<file path="src/rtl/column_write_dispatch_pkg.sv">
// Shared definitions for the column write dispatcher.
//   DEPTH   : default column buffer depth (2^6 words)
//   clog2   : width helper that never returns 0, so 1-entry ranges still get a 1-bit field
//   state_e : dispatcher FSM encoding
package column_write_dispatch_pkg;

  localparam int unsigned DefAddrWidth = 6;
  localparam int unsigned DEPTH        = 2 ** DefAddrWidth;

  function automatic int unsigned clog2(input int unsigned value);
    int unsigned res = 0;
    for (int unsigned v = value - 1; v > 0; v = v >> 1) begin
      res++;
    end
    return (res == 0) ? 1 : res;
  endfunction

  typedef enum logic [1:0] {
    StIdle = 2'd0,
    StFill = 2'd1,
    StDone = 2'd2
  } state_e;

endpackage

</file>
<file path="src/rtl/column_write_dispatch_if.sv">
// Stream and column-buffer bus of the column write dispatcher.
//   in_valid/in_data/in_last/in_ready : upstream activation stream
//   rd_ack                            : per-column pop strobes from the read side
//   wr_req_p/wr_data_p                : per-column write strobes and data
// master: upstream/read-side driver; slave: the dispatcher.
interface column_write_dispatch_if #(
  parameter int unsigned DATA_WIDTH = 8,
  parameter int unsigned NUM_COL    = 4
) ();

  logic                          in_valid;
  logic [DATA_WIDTH-1:0]         in_data;
  logic                          in_last;
  logic                          in_ready;
  logic [NUM_COL-1:0]            rd_ack;
  logic [NUM_COL-1:0]            wr_req_p;
  logic [NUM_COL*DATA_WIDTH-1:0] wr_data_p;

  modport master (
    output in_valid, in_data, in_last, rd_ack,
    input  in_ready, wr_req_p, wr_data_p
  );

  modport slave (
    input  in_valid, in_data, in_last, rd_ack,
    output in_ready, wr_req_p, wr_data_p
  );

endinterface

</file>
<file path="src/rtl/column_write_dispatch_col_occ_counter.sv">
// col_occ_counter: per-column occupancy tracker.
//   clk, reset    : clock, synchronous active-high reset
//   inc_i         : one word written to the column this cycle
//   dec_i         : one word popped from the column this cycle
//   cnt_o         : current occupancy (0..MaxCount)
//   underflow_o   : pop seen while empty (combinational pulse)
// Saturates at both ends; a simultaneous write and pop leaves the count unchanged.
module column_write_dispatch_col_occ_counter #(
  parameter int unsigned Width    = 7,
  parameter int unsigned MaxCount = 64
) (
  input  logic             clk,
  input  logic             reset,
  input  logic             inc_i,
  input  logic             dec_i,
  output logic [Width-1:0] cnt_o,
  output logic             underflow_o
);

  logic [Width-1:0] cnt_q, cnt_d;

  always_comb begin
    cnt_d       = cnt_q;
    underflow_o = 1'b0;
    if (inc_i && !dec_i) begin
      if (cnt_q != Width'(MaxCount)) begin
        cnt_d = cnt_q + 1'b1;
      end
    end else if (dec_i && !inc_i) begin
      if (cnt_q == '0) begin
        underflow_o = 1'b1;
      end else begin
        cnt_d = cnt_q - 1'b1;
      end
    end
  end

  always_ff @(posedge clk) begin
    if (reset) begin
      cnt_q <= '0;
    end else begin
      cnt_q <= cnt_d;
    end
  end

  assign cnt_o = cnt_q;

endmodule

</file>
<file path="src/rtl/column_write_dispatch.sv">
// Column write dispatcher: deals an upstream word stream into NUM_COL column buffers
// in ROW_LEN-word bursts, round-robin, with per-column occupancy flow control.
//   clk, reset  : clock, synchronous active-high reset
//   bus (slave) : in_valid/in_data/in_last/in_ready stream, rd_ack pops,
//                 wr_req_p/wr_data_p registered column writes (1-cycle latency)
//   col_ptr     : column currently being filled
//   frame_done  : one-cycle pulse after the last word of a frame is written
//   ovf_err     : sticky, set when a column is popped while empty
module column_write_dispatch
  import column_write_dispatch_pkg::*;
#(
  parameter int unsigned DATA_WIDTH = 8,
  parameter int unsigned ADDR_WIDTH = 6,
  parameter int unsigned NUM_COL    = 4,
  parameter int unsigned ROW_LEN    = 16
) (
  input  logic                       clk,
  input  logic                       reset,
  column_write_dispatch_if.slave     bus,
  output logic [clog2(NUM_COL)-1:0]  col_ptr,
  output logic                       frame_done,
  output logic                       ovf_err
);

  localparam int unsigned ColDepth = 1 << ADDR_WIDTH;
  localparam int unsigned OccW     = ADDR_WIDTH + 1;
  localparam int unsigned ColW     = clog2(NUM_COL);
  localparam int unsigned CntW     = clog2(ROW_LEN + 1);

  state_e                        state_q, state_d;
  logic [ColW-1:0]               col_q, col_d;
  logic [CntW-1:0]               cnt_q, cnt_d;
  logic [NUM_COL-1:0]            wr_req_q, wr_req_d;
  logic [NUM_COL*DATA_WIDTH-1:0] wr_data_q, wr_data_d;
  logic                          ovf_q, ovf_d;

  logic [NUM_COL-1:0][OccW-1:0]  occ;
  logic [NUM_COL-1:0]            occ_inc;
  logic [NUM_COL-1:0]            underflow;
  logic                          ready;
  logic                          accept;

  // Gated by reset so the port reads 0 while reset is held.
  assign ready  = !reset && (state_q != StDone) && (occ[col_q] != OccW'(ColDepth));
  assign accept = bus.in_valid && ready;

  always_comb begin
    occ_inc = '0;
    if (accept) begin
      occ_inc[col_q] = 1'b1;
    end
  end

  for (genvar c = 0; c < NUM_COL; c++) begin : g_occ
    column_write_dispatch_col_occ_counter #(
      .Width    (OccW),
      .MaxCount (ColDepth)
    ) u_occ (
      .clk         (clk),
      .reset       (reset),
      .inc_i       (occ_inc[c]),
      .dec_i       (bus.rd_ack[c]),
      .cnt_o       (occ[c]),
      .underflow_o (underflow[c])
    );
  end

  always_comb begin
    state_d   = state_q;
    col_d     = col_q;
    cnt_d     = cnt_q;
    wr_req_d  = '0;
    wr_data_d = wr_data_q;
    ovf_d     = ovf_q | (|underflow);

    if (accept) begin
      wr_req_d[col_q] = 1'b1;
      wr_data_d[int'(col_q) * DATA_WIDTH +: DATA_WIDTH] = bus.in_data;
      if (bus.in_last) begin
        // Frame end realigns to column 0 even on a partial row.
        state_d = StDone;
        col_d   = '0;
        cnt_d   = '0;
      end else begin
        state_d = StFill;
        if (cnt_q == CntW'(ROW_LEN - 1)) begin
          cnt_d = '0;
          col_d = (col_q == ColW'(NUM_COL - 1)) ? '0 : col_q + 1'b1;
        end else begin
          cnt_d = cnt_q + 1'b1;
        end
      end
    end

    if (state_q == StDone) begin
      state_d = StIdle;
    end
  end

  always_ff @(posedge clk) begin
    if (reset) begin
      state_q   <= StIdle;
      col_q     <= '0;
      cnt_q     <= '0;
      wr_req_q  <= '0;
      wr_data_q <= '0;
      ovf_q     <= 1'b0;
    end else begin
      state_q   <= state_d;
      col_q     <= col_d;
      cnt_q     <= cnt_d;
      wr_req_q  <= wr_req_d;
      wr_data_q <= wr_data_d;
      ovf_q     <= ovf_d;
    end
  end

  assign bus.in_ready  = ready;
  assign bus.wr_req_p  = wr_req_q;
  assign bus.wr_data_p = wr_data_q;
  assign col_ptr       = col_q;
  assign frame_done    = (state_q == StDone);
  assign ovf_err       = ovf_q;

endmodule

</file>
<file path="src/flat_wrapper.sv">
// flat-port wrapper written by rule: the top's interface ports become plain ports
module column_write_dispatch_flat import column_write_dispatch_pkg::*;
#(
  parameter int unsigned DATA_WIDTH = 8,
  parameter int unsigned ADDR_WIDTH = 6,
  parameter int unsigned NUM_COL    = 4,
  parameter int unsigned ROW_LEN    = 16
)
  (clk, reset, col_ptr, frame_done, ovf_err, bus_in_valid, bus_in_data, bus_in_last, bus_rd_ack, bus_in_ready, bus_wr_req_p, bus_wr_data_p);
  column_write_dispatch_if #(.DATA_WIDTH(DATA_WIDTH), .NUM_COL(NUM_COL)) bus_i ();
  input  logic clk;
  input  logic reset;
  output logic [clog2(NUM_COL)-1:0] col_ptr;
  output logic frame_done;
  output logic ovf_err;
  input wire logic [$bits(bus_i.in_valid)-1:0] bus_in_valid;
  input wire logic [$bits(bus_i.in_data)-1:0] bus_in_data;
  input wire logic [$bits(bus_i.in_last)-1:0] bus_in_last;
  input wire logic [$bits(bus_i.rd_ack)-1:0] bus_rd_ack;
  output wire logic [$bits(bus_i.in_ready)-1:0] bus_in_ready;
  output wire logic [$bits(bus_i.wr_req_p)-1:0] bus_wr_req_p;
  output wire logic [$bits(bus_i.wr_data_p)-1:0] bus_wr_data_p;
  assign bus_i.in_valid = bus_in_valid;
  assign bus_i.in_data = bus_in_data;
  assign bus_i.in_last = bus_in_last;
  assign bus_i.rd_ack = bus_rd_ack;
  assign bus_in_ready = bus_i.in_ready;
  assign bus_wr_req_p = bus_i.wr_req_p;
  assign bus_wr_data_p = bus_i.wr_data_p;
  column_write_dispatch #(.DATA_WIDTH(DATA_WIDTH), .ADDR_WIDTH(ADDR_WIDTH), .NUM_COL(NUM_COL), .ROW_LEN(ROW_LEN)) u_core (.clk(clk), .reset(reset), .bus(bus_i), .col_ptr(col_ptr), .frame_done(frame_done), .ovf_err(ovf_err));
endmodule
</file>
<file path="config.mk">
export PLATFORM = asap7
export DESIGN_NAME = column_write_dispatch_flat
export DESIGN_NICKNAME = d
export VERILOG_FILES = /design/src/rtl/column_write_dispatch_pkg.sv /design/src/rtl/column_write_dispatch_if.sv /design/src/rtl/column_write_dispatch_col_occ_counter.sv /design/src/rtl/column_write_dispatch.sv /design/src/flat_wrapper.sv
export SDC_FILE = /design/constraint.sdc
export NUM_CORES = 1
export LEC_CHECK = 0
export ABC_AREA = 0
export BUFFER_PORTS_ARGS = -buffer_cell BUFx2_ASAP7_75t_R
export CORE_MARGIN = 0.75
export CORE_UTILIZATION = 40
export CORNER = TC
export CTS_CLUSTER_DIAMETER = 15
export DETAILED_ROUTE_END_ITERATION = 12
export MAX_ROUTING_LAYER = M5
export SYNTH_ARGS = -nofsm -noshare
export SYNTH_HDL_FRONTEND = slang
export SYNTH_SLANG_ARGS = --single-unit
</file>
<file path="constraint.sdc">
# times in ps, capacitances in fF
create_clock -name clk -period 500 [get_ports clk]
set_input_delay 25 -clock clk [delete_from_list [all_inputs] [get_ports clk]]
set_output_delay 25 -clock clk [all_outputs]
set_load 1 [all_outputs]
</file>
<file path="asap7_excerpts/config.mk">
# Some lines of asap7/config.mk
# A value set with ?= is a default, which the design's own settings replace.
export DONT_USE_CELLS          = *x1p*_ASAP7* *xp*_ASAP7*
export DONT_USE_CELLS          += SDF* ICG*
export IO_PLACER_H             ?= M4
export IO_PLACER_V             ?= M5
export MIN_ROUTING_LAYER       ?= M2
export MIN_CLK_ROUTING_LAYER   ?= M4
export MAX_ROUTING_LAYER       ?= M7
</file>
<file path="asap7_excerpts/tech.lef">
# Some lines of asap7/lef/asap7_tech_1x_201209.lef
LAYER M2
  TYPE ROUTING ;
  DIRECTION HORIZONTAL ;
  WIDTH 0.018 ;
  PITCH 0.045 0.036 ;
END M2
LAYER M3
  TYPE ROUTING ;
  DIRECTION VERTICAL ;
  PITCH 0.036 ;
  WIDTH 0.018 ;
END M3
LAYER M4
  TYPE ROUTING ;
  DIRECTION HORIZONTAL ;
  PITCH 0.048 ;
  WIDTH 0.024 ;
END M4
LAYER M5
  TYPE ROUTING ;
  DIRECTION VERTICAL ;
  PITCH 0.048 ;
  WIDTH 0.024 ;
END M5
LAYER M6
  TYPE ROUTING ;
  DIRECTION HORIZONTAL ;
  PITCH 0.064 ;
  WIDTH 0.032 ;
END M6
LAYER M7
  TYPE ROUTING ;
  DIRECTION VERTICAL ;
  PITCH 0.064 ;
  WIDTH 0.032 ;
  TYPE ROUTING ;
  DIRECTION VERTICAL ;
END M7
# Some lines of asap7/lef/asap7sc7p5t_28_R_1x_220121a.lef
SITE asap7sc7p5t
  CLASS CORE ;
  SIZE 0.054 BY 0.270 ;
END asap7sc7p5t
</file>
<file path="asap7_excerpts/setRC.tcl">
# Some lines of asap7/setRC.tcl
# Resistance in kohm and capacitance in fF, per um of wire. Final timing uses extracted values instead.
set_layer_rc -layer M2 -resistance 4.62311E-02 -capacitance 1.84542E-01
set_layer_rc -layer M3 -resistance 3.63251E-02 -capacitance 1.53955E-01
set_layer_rc -layer M4 -resistance 2.03083E-02 -capacitance 1.89434E-01
set_layer_rc -layer M5 -resistance 1.93005E-02 -capacitance 1.71593E-01
set_layer_rc -layer M6 -resistance 1.18619E-02 -capacitance 1.76146E-01
set_layer_rc -layer M7 -resistance 1.25311E-02 -capacitance 1.47030E-01
set_wire_rc -signal -resistance 3.23151E-02 -capacitance 1.73323E-01
set_wire_rc -clock -resistance 5.13971E-02 -capacitance 1.44549E-01
</file>
<file path="asap7_excerpts/cells.lib">
/* An excerpt, not the whole library; the values are those that the flow read. It holds, for a
   selection of cell families, the type with the most instances after synthesis of run 1. It also
   covers part of the worst setup path after layout of run 1. Delay tables are given for some arcs
   of that path. Further tables are examples, with their first few index points only. Units and
   nominal conditions, the same in each file, are given once. Other cells, attributes and tables are
   omitted. */
/* asap7/lib/NLDM/asap7sc7p5t_AO_RVT_TT_nldm_211120.lib.gz */
library (asap7sc7p5t_AO_RVT_TT_nldm_211120) {
  delay_model : table_lookup;
  capacitive_load_unit (1,ff);
  leakage_power_unit : "1pW";
  time_unit : "1ps";
  voltage_unit : "1V";
  nom_temperature : 25;
  nom_voltage : 0.7;
  operating_conditions (PVT_0P7V_25C) {
    process : 1;
    temperature : 25;
    voltage : 0.7;
  }
  cell (AO21x1_ASAP7_75t_R) {
    area : 0.08748;
    leakage_power () {
      value : 121.333;
    }
    pin (Y) {
      direction : output;
      function : "(A1 * A2) + (B)";
      max_capacitance : 46.08;
    }
    pin (A1) {
      direction : input;
      capacitance : 0.556025;
    }
    pin (A2) {
      direction : input;
      capacitance : 0.57002;
    }
    pin (B) {
      direction : input;
      capacitance : 0.570737;
    }
  }
}
/* asap7/lib/NLDM/asap7sc7p5t_INVBUF_RVT_TT_nldm_220122.lib.gz */
library (asap7sc7p5t_INVBUF_RVT_TT_nldm_211120) {
  cell (INVx1_ASAP7_75t_R) {
    area : 0.04374;
    leakage_power () {
      value : 51.1588;
    }
    pin (Y) {
      direction : output;
      function : "!A";
      max_capacitance : 46.08;
    }
    pin (A) {
      direction : input;
      capacitance : 0.619928;
    }
  }
}
/* asap7/lib/NLDM/asap7sc7p5t_OA_RVT_TT_nldm_211120.lib.gz */
library (asap7sc7p5t_OA_RVT_TT_nldm_211120) {
  lu_table_template (delay_template_7x7_x1) {
    variable_1 : input_net_transition;
    variable_2 : total_output_net_capacitance;
  }
  cell (OA211x2_ASAP7_75t_R) {
    area : 0.11664;
    leakage_power () {
      value : 158.446;
    }
    pin (Y) {
      direction : output;
      function : "(A1 * B * C) + (A2 * B * C)";
      max_capacitance : 92.16;
    }
    pin (A1) {
      direction : input;
      capacitance : 0.488092;
    }
    pin (A2) {
      direction : input;
      capacitance : 0.516908;
    }
    pin (B) {
      direction : input;
      capacitance : 0.393812;
    }
    pin (C) {
      direction : input;
      capacitance : 0.404454;
    }
  }
  cell (OA31x2_ASAP7_75t_R) {
    area : 0.2187;
    pin (Y) {
      direction : output;
      function : "(A1 * B1) + (A2 * B1) + (A3 * B1)";
      max_capacitance : 92.16;
      timing () {
        related_pin : "A2";
        timing_sense : positive_unate;
        timing_type : combinational;
        cell_fall (delay_template_7x7_x1) {
          index_1 ("5, 10, 20, 40, 80, 160, 320");
          index_2 ("1.44, 2.88, 5.76, 11.52, 23.04, 46.08, 92.16");
          values ( \
            "23.8857, 27.4228, 33.2223, 43.3757, 62.4326, 99.9684, 174.819", \
            "25.143, 28.68, 34.4989, 44.6473, 63.7271, 101.252, 176.099", \
            "27.5846, 31.1155, 36.9496, 47.092, 66.1689, 103.7, 178.553", \
            "31.8682, 35.4348, 41.3343, 51.5151, 70.5757, 108.117, 182.954", \
            "37.9907, 41.7506, 47.8251, 58.2469, 77.5448, 115.146, 189.956", \
            "46.1125, 50.1202, 56.4842, 67.146, 86.559, 124.349, 199.326", \
            "56.4818, 61.1617, 67.9788, 79.1403, 98.6145, 136.425, 211.063" \
          );
        }
      }
    }
    pin (A1) {
      direction : input;
      capacitance : 0.881756;
    }
    pin (A2) {
      direction : input;
      capacitance : 0.886317;
    }
    pin (A3) {
      direction : input;
      capacitance : 1.06364;
    }
    pin (B1) {
      direction : input;
      capacitance : 0.5018;
    }
  }
}
/* asap7/lib/NLDM/asap7sc7p5t_SEQ_RVT_TT_nldm_220123.lib */
library (asap7sc7p5t_SEQ_RVT_TT_nldm_220123) {
  lu_table_template (delay_template_7x7) {
    variable_1 : input_net_transition;
    variable_2 : total_output_net_capacitance;
  }
  power_lut_template (passive_power_template_7x1) {
    variable_1 : input_transition_time;
  }
  cell (DFFHQNx1_ASAP7_75t_R) {
    area : 0.2916;
    leakage_power () {
      value : 229.737;
    }
    pin (QN) {
      direction : output;
      function : "IQN";
      max_capacitance : 46.08;
      timing () {
        related_pin : "CLK";
        timing_sense : non_unate;
        timing_type : rising_edge;
        cell_rise (delay_template_7x7) {
          index_1 ("5, 10, 20, 40, 80, 160, 320");
          index_2 ("0.72, 1.44, 2.88, 5.76, 11.52, 23.04, 46.08");
          values ( \
            "46.8856, 51.7585, 59.6949, 73.0025, 96.6372, 142.289, 233.065", \
            "48.6113, 53.4897, 61.4278, 74.7336, 98.3684, 144.016, 234.801", \
            "51.8696, 56.7494, 64.6866, 77.9935, 101.628, 147.28, 238.056", \
            "57.2704, 62.1524, 70.0953, 83.3979, 107.046, 152.682, 243.462", \
            "64.7174, 69.5804, 77.5282, 90.8352, 114.478, 160.117, 250.894", \
            "74.8327, 79.7006, 87.6505, 100.964, 124.6, 170.263, 261.046", \
            "88.0252, 92.9301, 100.866, 114.184, 137.832, 183.475, 274.383" \
          );
        }
      }
    }
    pin (CLK) {
      direction : input;
      capacitance : 0.474736;
      internal_power () {
        when : "(!D * !QN)";
        fall_power (passive_power_template_7x1) {
          index_1 ("5, 10");
          values ( \
            "0.573837, 0.570405" \
          );
        }
      }
    }
    pin (D) {
      direction : input;
      capacitance : 0.558822;
    }
    ff (IQN,IQNN) {
      clocked_on : "CLK";
      next_state : "!D";
    }
  }
}
/* asap7/lib/NLDM/asap7sc7p5t_SIMPLE_RVT_TT_nldm_211120.lib.gz */
library (asap7sc7p5t_SIMPLE_RVT_TT_nldm_211120) {
  lu_table_template (delay_template_7x7_x1) {
    variable_1 : input_net_transition;
    variable_2 : total_output_net_capacitance;
  }
  cell (NAND2x2_ASAP7_75t_R) {
    area : 0.1458;
    pin (Y) {
      direction : output;
      function : "(!A) + (!B)";
      max_capacitance : 92.16;
      timing () {
        related_pin : "A";
        timing_sense : negative_unate;
        timing_type : combinational;
        cell_rise (delay_template_7x7_x1) {
          index_1 ("5, 10, 20, 40, 80, 160, 320");
          index_2 ("1.44, 2.88, 5.76, 11.52, 23.04, 46.08, 92.16");
          values ( \
            "10.308, 13.3441, 19.0595, 30.568, 53.4593, 99.1586, 190.513", \
            "12.0015, 14.9962, 20.89, 32.3737, 55.2773, 100.898, 192.259", \
            "15.6461, 18.69, 24.5359, 36.0475, 58.9927, 104.532, 195.885", \
            "21.1904, 25.2834, 32.0861, 43.7188, 66.3631, 112.205, 203.298", \
            "28.903, 34.6813, 43.8463, 58.3173, 81.7271, 126.992, 217.873", \
            "40.2223, 47.9293, 60.3941, 80.5302, 110.895, 157.637, 248.58", \
            "56.9282, 67.1518, 84.3181, 111.403, 153.341, 214.891, 310.729" \
          );
        }
      }
    }
    pin (A) {
      direction : input;
      capacitance : 1.92205;
    }
    pin (B) {
      direction : input;
      capacitance : 2.03952;
    }
  }
}
</file>
== Cells and area after synthesis of run 1, for the excerpt's cell types ==
Instances and area
  INVx1: count 75, area 3.280 um^2
  DFFHQNx1: count 74, area 21.578 um^2
  OA211x2: count 38, area 4.432 um^2
  AO21x1: count 37, area 3.237 um^2
  OA31x2: count 1, area 0.219 um^2
  NAND2x2: count 1, area 0.146 um^2
  types not in the excerpt (38): count 250, area 27.119 um^2
  total: count 476, area 60.011 um^2

== Cell delays on the worst setup path of the routed design of run 1 ==
Extracted parasitics: loads include the wires, and delays are computed at the effective capacitance, not at the whole load.
Start of the path
  path type: register -> register
  launch clock arrival: 64.3 ps
Arc by arc
  DFFHQNx1: arc CLK to QN, edges rise to rise, input wire delay 0.0 ps, input slew 26.3 ps, fanout 12, output load 9.97 fF, cell delay 96.7 ps, arrival at the output 161.0 ps
  INVx2: arc A to Y, edges rise to fall, input wire delay 0.4 ps, input slew 100.1 ps, fanout 6, output load 4.70 fF, cell delay 31.1 ps, arrival at the output 192.5 ps
  AND2x4: arc B to Y, edges fall to fall, input wire delay 0.2 ps, input slew 39.5 ps, fanout 12, output load 9.27 fF, cell delay 35.2 ps, arrival at the output 227.9 ps
  AO221x1: arc A1 to Y, edges fall to fall, input wire delay 0.3 ps, input slew 22.9 ps, fanout 2, output load 1.75 fF, cell delay 37.4 ps, arrival at the output 265.6 ps
  OA31x2: arc A2 to Y, edges fall to fall, input wire delay 0.2 ps, input slew 19.5 ps, fanout 9, output load 9.08 fF, cell delay 41.8 ps, arrival at the output 307.5 ps
  NAND2x2: arc A to Y, edges fall to rise, input wire delay 1.9 ps, input slew 41.6 ps, fanout 6, output load 4.34 fF, cell delay 29.1 ps, arrival at the output 338.6 ps
  FAx1: arc CI to CON, edges rise to fall, input wire delay 0.2 ps, input slew 32.2 ps, fanout 4, output load 3.10 fF, cell delay 36.9 ps, arrival at the output 375.7 ps
  OR3x1: arc B to Y, edges fall to fall, input wire delay 0.1 ps, input slew 52.5 ps, fanout 2, output load 1.43 fF, cell delay 41.1 ps, arrival at the output 416.9 ps
  OR3x1: arc C to Y, edges fall to fall, input wire delay 0.2 ps, input slew 17.7 ps, fanout 1, output load 0.61 fF, cell delay 30.1 ps, arrival at the output 447.2 ps
  AO22x1: arc B1 to Y, edges fall to fall, input wire delay 0.1 ps, input slew 12.4 ps, fanout 1, output load 1.02 fF, cell delay 28.3 ps, arrival at the output 475.5 ps
  XOR2x2: arc B to Y, edges fall to rise, input wire delay 0.1 ps, input slew 13.5 ps, fanout 1, output load 0.58 fF, cell delay 33.2 ps, arrival at the output 508.8 ps
  AND2x2: arc B to Y, edges rise to rise, input wire delay 0.0 ps, input slew 9.6 ps, fanout 1, output load 0.63 fF, cell delay 18.9 ps, arrival at the output 527.7 ps
At the end point
  data arrival time: 527.8 ps
  required time: 553.0 ps
  path slack: 25.3 ps

==> metrics.txt, run 1 <==
clk slew on worst S/H paths 26 ps; dpl hpwl about 860 µm; Power Dens Cells 11,600 nW/µm²; final hold slack 4.17 ps; clock latency on the worst-skew pair 65 ps; Nets 560; CP peak stage delay roughly 97 ps; Cell variety after synth 44; Die H approximately 14 µm; post-synthesis cell count around 480; DRC 0; 1st-pass router iterations 3; largest net degree at the start of global routing 62; CTS sink count 74; wire length per cell 1.87 µm; Tmin final approximately 470 ps; GRT Total Usage 10.3%; hold crit path type in -> reg; Port Buffers 56; worst path bufs/invs 1; CP delay by family, top simple AND/OR/NAND/NOR gates; Final Skew 4.35 ps; clock root buffer BUFx4; post-synthesis xor/xnor area fraction ~5.8%; Inst Count DP 609; highest clock rate 2110 MHz; number of stages on the worst setup path 11; Setup TNS 0 ps; hold path cells 3; die width ~14 µm; core box area 148 µm²; first-pass GRT wire length 1.97 mm; layout cell share with drive strength beyond 1 38.9%; number of I/O pins 57; ys async rst share 0%; ANT cells 0; Max FO, Critical Path 12; #FFs+latches synth 74; crit path capture type flip-flop; Site Rows 45; Setup crit start kind flip-flop; # setup viols final 0; Max Cap Violations 0; final WL approximately 1.2 mm; Mapped Area 60.0 µm²; Avg Vias per Cell 6.78; sequential area share after synthesis 36.0%; fillers between 700 and 800; worst r2r path cells 11; post-layout util 46.1%; Top FF cell, synth DFFHQNx1; final period utilization 94.9%; unrepaired setup endpoints after global routing no; most used cell, CP OR3x1; Data required, critical path approximately 550 ps; GPL Wtd Cong 0.589; max_slew headroom between 50 and 60%; Crit Path Class reg -> reg; total gr overflow 0; compound-cell area share of the yosys netlist 23.6%; die area 189 µm²; vias in the first global route 3,964; leak pwr 61.4 nW; Post-Layout Cell Count 635; area added between synthesis and finish 13.9%; Slew @ Worst Pin roughly 140 ps; H-tree level count 3; fin. max-slew vios 0; synthesized area per cell 0.126 µm²; cell breakdown of the critical path INVx2 > AND2x4 > AO221x1 > OA31x2 > NAND2x2 > FAx1 > OR3x1 > OR3x1 > AO22x1 > XOR2x2 > AND2x2; Critical Path AT 528 ps; via count of the routed design 4,303; CTS tree done; antenna viol nets, final 0; VDD IR max 2790 µV; Slowest-stage cell, CP DFFHQNx1; yosys warns 1; CTS buffer count 9; Initial DRC Count 95; initial cell density of the core 40.5%; syn nets 496; post-place instance area 65.5 µm²; combinational family with the most area after synthesis simple AND/OR/NAND/NOR gates; status complete, no violations; post-route cell area 68.4 µm²; final hold viol count 0; Simple-Gate Fraction of Synth Area 24.0%; clk buf depth 2; synthesized-area fraction occupied by adder cells between 1 and 1.5%
==> tightest hold or removal path, stage by stage <==
cell    delay (ps)
BUFx2           13
BUFx2           31
NOR2x2          16
==> flip-flops by register name (all words and copies together) (netlist names) <==
signal / cells
u_core.bus.wr_data_p: 32
u_core.g_occ.u_occ.cnt_o: 28
u_core.cnt_q: 5
u_core.bus.wr_req_p: 4
u_core.col_ptr: 2
u_core.state_q: 2
u_core.ovf_err: 1
==> timing repair <==
item	4_1_cts	5_1_grt
gates resized for setup	0	0
setup buffers	0	0
hold buffers	10	0
setup endpoints to repair	0	0
endpoints found under the hold margin	29	0
==> stage by stage <==
stage / power [mW] / setup slack, ps
finish: 0.794 / 25.3
global route: 0.823 / 11.2
CTS: 0.797 / 26.7
detailed placement: 0.669 / 26.2
global placement: 0.666 / 33.8
floorplan: 0.628 / 83.4
==> cells in the final DEF, fill, tap and decap left out, types with 3 or more instances in the layout <==
| cell type | n |
|---|---|
| AND2x4 | 7 |
| BUFx4 | 9 |
| NOR2x1 | 7 |
| XNOR2x1 | 5 |
| OR3x1 | 24 |
| INVx3 | 5 |
| BUFx2 | 66 |
| OA211x2 | 38 |
| BUFx3 | 9 |
| FAx1 | 4 |
| OA22x2 | 4 |
| OA21x2 | 8 |
| XNOR2x2 | 5 |
| OR5x1 | 9 |
| AND3x1 | 24 |
| OR2x2 | 9 |
| AND2x2 | 28 |
| XOR2x2 | 8 |
| OR4x1 | 9 |
| AO21x1 | 37 |
| INVx1 | 75 |
| NAND2x1 | 24 |
| XOR2x1 | 3 |
| AND4x1 | 6 |
| AO22x1 | 11 |
| DFFHQNx1 | 74 |
| OAI21x1 | 13 |
==> path summary, 6_finish.rpt <==
kind                                       start                                          end  slack, ps
setup / recovery  u_core.col_ptr[1]$_SDFFE_PP0P_  u_core.g_occ[1].u_occ.cnt_o[4]$_SDFFE_PP0P_         25
hold / removal                             reset               u_core.col_ptr[0]$_SDFFE_PP0P_          4
setup reg to reg  u_core.col_ptr[1]$_SDFFE_PP0P_  u_core.g_occ[1].u_occ.cnt_o[4]$_SDFFE_PP0P_         25
hold reg to reg     u_core.cnt_q[4]$_SDFFE_PP0P_                 u_core.cnt_q[4]$_SDFFE_PP0P_         66
==> per-layer routing <==
metal | wire (µm) | track usage, % | up-vias
M1 | - | - | 1736
M2 | 531 | 19.2 | 2339
M3 | 543 | 14.7 | 199
M4 | 80 | 2.19 | 29
M5 | 31 | 2.69 | 0
M6 | 0 | - | 0
M7 | 0 | - | -
==> final cells by class <==
class                      instances  area, µm²  share of cell area, %
clock inverter                     6      0.758                   1.11
multi-input combinational        301       32.9                   48.1
timing repair buffer              75       5.60                   8.19
clock buffer                      10       1.36                   1.98
tap                               90       2.62                   3.84
inverter                          79       3.54                   5.18
sequential                        74       21.6                   31.6
==> cell usage after synthesis, types with 6 or more instances <==
master	count	share of area, %
AND2x2	28	4.1
AND2x4	7	1.7
AND3x1	24	3.5
AND4x1	6	1.0
AO21x1	37	5.4
AO22x1	11	2.4
BUFx2	13	1.6
DFFHQNx1	74	36
INVx1	75	5.5
NAND2x1	24	3.5
NOR2x1	7	1.0
OA211x2	38	7.4
OA21x2	8	1.4
OAI21x1	13	2.5
OR2x2	9	1.3
OR3x1	24	3.5
OR4x1	9	1.5
OR5x1	9	1.7
XOR2x2	8	2.1
==> report_power, final <==
part / switching [mW] / leakage (nW) / internal, mW
combinational: 0.177 / 42.5 / 0.214
sequential: 0.0387 / 16.4 / 0.234
clock: 0.0719 / 2.44 / 0.0589
==> cells by family (layout without fill, tap and decap cells) <==
| family | after synthesis | in the layout |
|---|---|---|
| AO/OA/AOI/OAI | 124 | 124 |
| XOR/XNOR | 21 | 21 |
| adder cells (fa/ha/maj) | 4 | 4 |
| buffers and inverters | 101 | 170 |
| flip-flops | 74 | 74 |
| AND/OR/NAND/NOR | 152 | 152 |
(Power assumes the default switching activity.)
==> inputs of run 2 (changes only) <==
--- a/config.mk
+++ b/config.mk
@@ -13,6 +13,7 @@
 export CTS_CLUSTER_DIAMETER = 15
 export DETAILED_ROUTE_END_ITERATION = 12
 export MAX_ROUTING_LAYER = M5
+export PLACE_DENSITY = 0.67
 export SYNTH_ARGS = -nofsm -noshare
 export SYNTH_HDL_FRONTEND = slang
 export SYNTH_SLANG_ARGS = --single-unit
==> run 2 against run 1 <==
Against the previous run: total power decreased by 0.41%; register-to-register slack about the same; via count shrank 0.42%; clock skew increased by 0.10 ps; largest power group unchanged; sequential share of layout area up 0.17 points; clock power about the same; sequential power barely moved; combinational power about the same.
==> metrics.txt, run 2 (synthesized netlist as in run 1, its figures left out) <==
status complete, no violations; Critical R2R Capture u_core.g_occ[1].u_occ.cnt_o[6]$_SDFFE_PP0P_; post-layout util 45.9%; Setup crit start kind flip-flop; R2R setup slack 26 ps; clock root buffer BUFx4; antenna viol nets, final 0; clock latency on the worst-skew pair 64 ps; CTS buffer count 9; area added between synthesis and finish 13.3%; CTS tree done; CTS sink count 74; Site Rows 45; Die H ~14 µm; crit path capture type flip-flop; vias in the first global route 3,936; Post-Layout Cell Count ~630; ANT cells 0; via count of the routed design 4,285; layout cell share with drive strength beyond 1 38.7%; max reg flops 32; DRC 0; Data required, critical path 552 ps; total gr overflow 0; clk slew on worst S/H paths ~22 ps; Nets 558; leak pwr roughly 60 nW; core box area between 100 and 150 µm²; Power Dens Cells 11,600 nW/µm²; worst setup path start u_core.col_ptr[0]$_SDFFE_PP0P_; VDD IR max 3100 µV; Max Cap Violations 0; Initial DRC Count 124; 1st-pass router iterations 4; Max FO, Critical Path 11; worst setup path endpoint u_core.g_occ[1].u_occ.cnt_o[6]$_SDFFE_PP0P_; GRT Total Usage 10.0%; Avg Vias per Cell 6.77; GPL Wtd Cong 0.624; Slew @ Worst Pin 135 ps; clk buf depth 2; Critical Path AT 526 ps; Setup TNS 0 ps; fin. max-slew vios 0; die width 13.7 µm; unrepaired setup endpoints after global routing no; H-tree level count 3; final period utilization 94.8%; max_slew headroom 57.7%; Port Buffers 56; Tmin final 474 ps; final WL about 1.2 mm; dpl hpwl 848 µm; die area about 190 µm²; setup bufs post-CTS 0; largest net degree at the start of global routing 62; R2R Path Start u_core.col_ptr[0]$_SDFFE_PP0P_; wire length per cell 1.83 µm; final hold viol count 0; worst r2r path cells 13; hold crit path type in -> reg; highest clock rate 2110 MHz; initial cell density of the core 40.5%; Crit Path Class reg -> reg; Final Skew 4.46 ps; # setup viols final 0; number of I/O pins 57; Inst Count DP 607; commonest non-fill, non-tap cells in the layout 75 x INVx1, 74 x DFFHQNx1, 68 x BUFx2; commonest non-fill, non-tap cell in the layout INVx1; first-pass GRT wire length 1.89 mm
-- run 2: changes by cell type in the layout (fill, tap and decap cells not counted) --
cell,previous run,this run
BUFx2,66,68
BUFx3,9,7
BUFx4f,0,2
CKINVDCx5p33,1,0
INVx3,5,3
INVx5,1,0
-- run 2: timing repair --
item                                   4_1_cts  5_1_grt
gates resized for setup                      0        0
endpoints found under the hold margin       29        0
hold buffers                                10        0
-- run 2: worst min-delay path by stage --
stage / start / endpoint / cells after the start
floorplan: bus_in_last / u_core.col_ptr[1]$_SDFFE_PP0P_ / 2
CTS: reset / u_core.g_occ[2].u_occ.cnt_o[6]$_SDFFE_PP0P_ / 3
finish: reset / u_core.g_occ[1].u_occ.cnt_o[2]$_SDFFE_PP0P_ / 3
global placement: reset / u_core.col_ptr[1]$_SDFFE_PP0P_ / 2
global route: reset / u_core.g_occ[1].u_occ.cnt_o[2]$_SDFFE_PP0P_ / 3
detailed placement: reset / u_core.col_ptr[1]$_SDFFE_PP0P_ / 2
-- run 2: final cells by class --
class | instances | area (µm²)
fill | 742 | 80.3
multi-input combinational | 301 | 32.9
clock buffer | 14 | 1.74
timing repair buffer | 73 | 5.42
tap | 90 | 2.62
sequential | 74 | 21.6
clock inverter | 2 | 0.190
inverter | 79 | 3.54
-- run 2: per-stage QoR --
stage | setup WS, ps | power (mW) | area (µm²) | hold WS (ps)
global placement | 37.0 | 0.662 | 65.3 | 58.8
floorplan | 83.4 | 0.628 | 60.0 | 37.9
global route | 13.3 | 0.819 | 68.0 | 3.50
CTS | 30.2 | 0.792 | 68.0 | 5.95
detailed placement | 28.4 | 0.666 | 65.3 | 60.9
finish | 26.2 | 0.791 | 68.0 | 6.45
-- run 2: power by group --
part           internal, mW  switching (mW)  leakage (nW)
sequential            0.234          0.0406          16.4
combinational         0.212           0.175          42.2
clock                0.0655          0.0630          2.43
total                 0.512           0.279          61.1
-- run 2: metal layers --
metal  routed length, µm  up-vias  track usage, %
M1                     -     1732               -
M2                   492     2283            17.8
M3                   545      245            15.0
M4                   100       25            3.03
M5                    18        0            1.60
M6                     0        0               -
M7                     0        -               -
-- run 2: worst max-delay path, stage by stage, from the launching register on --
cell and delay (ps):
DFFHQNx1 93, BUFx3 39, INVx3 14, AO21x1 27, OAI21x1 17, OA31x2 56, NAND2x2 21, FAx1 45
AND3x1 42, AND2x2 24, INVx1 7, OA22x2 25, XNOR2x2 28, AND2x2 19
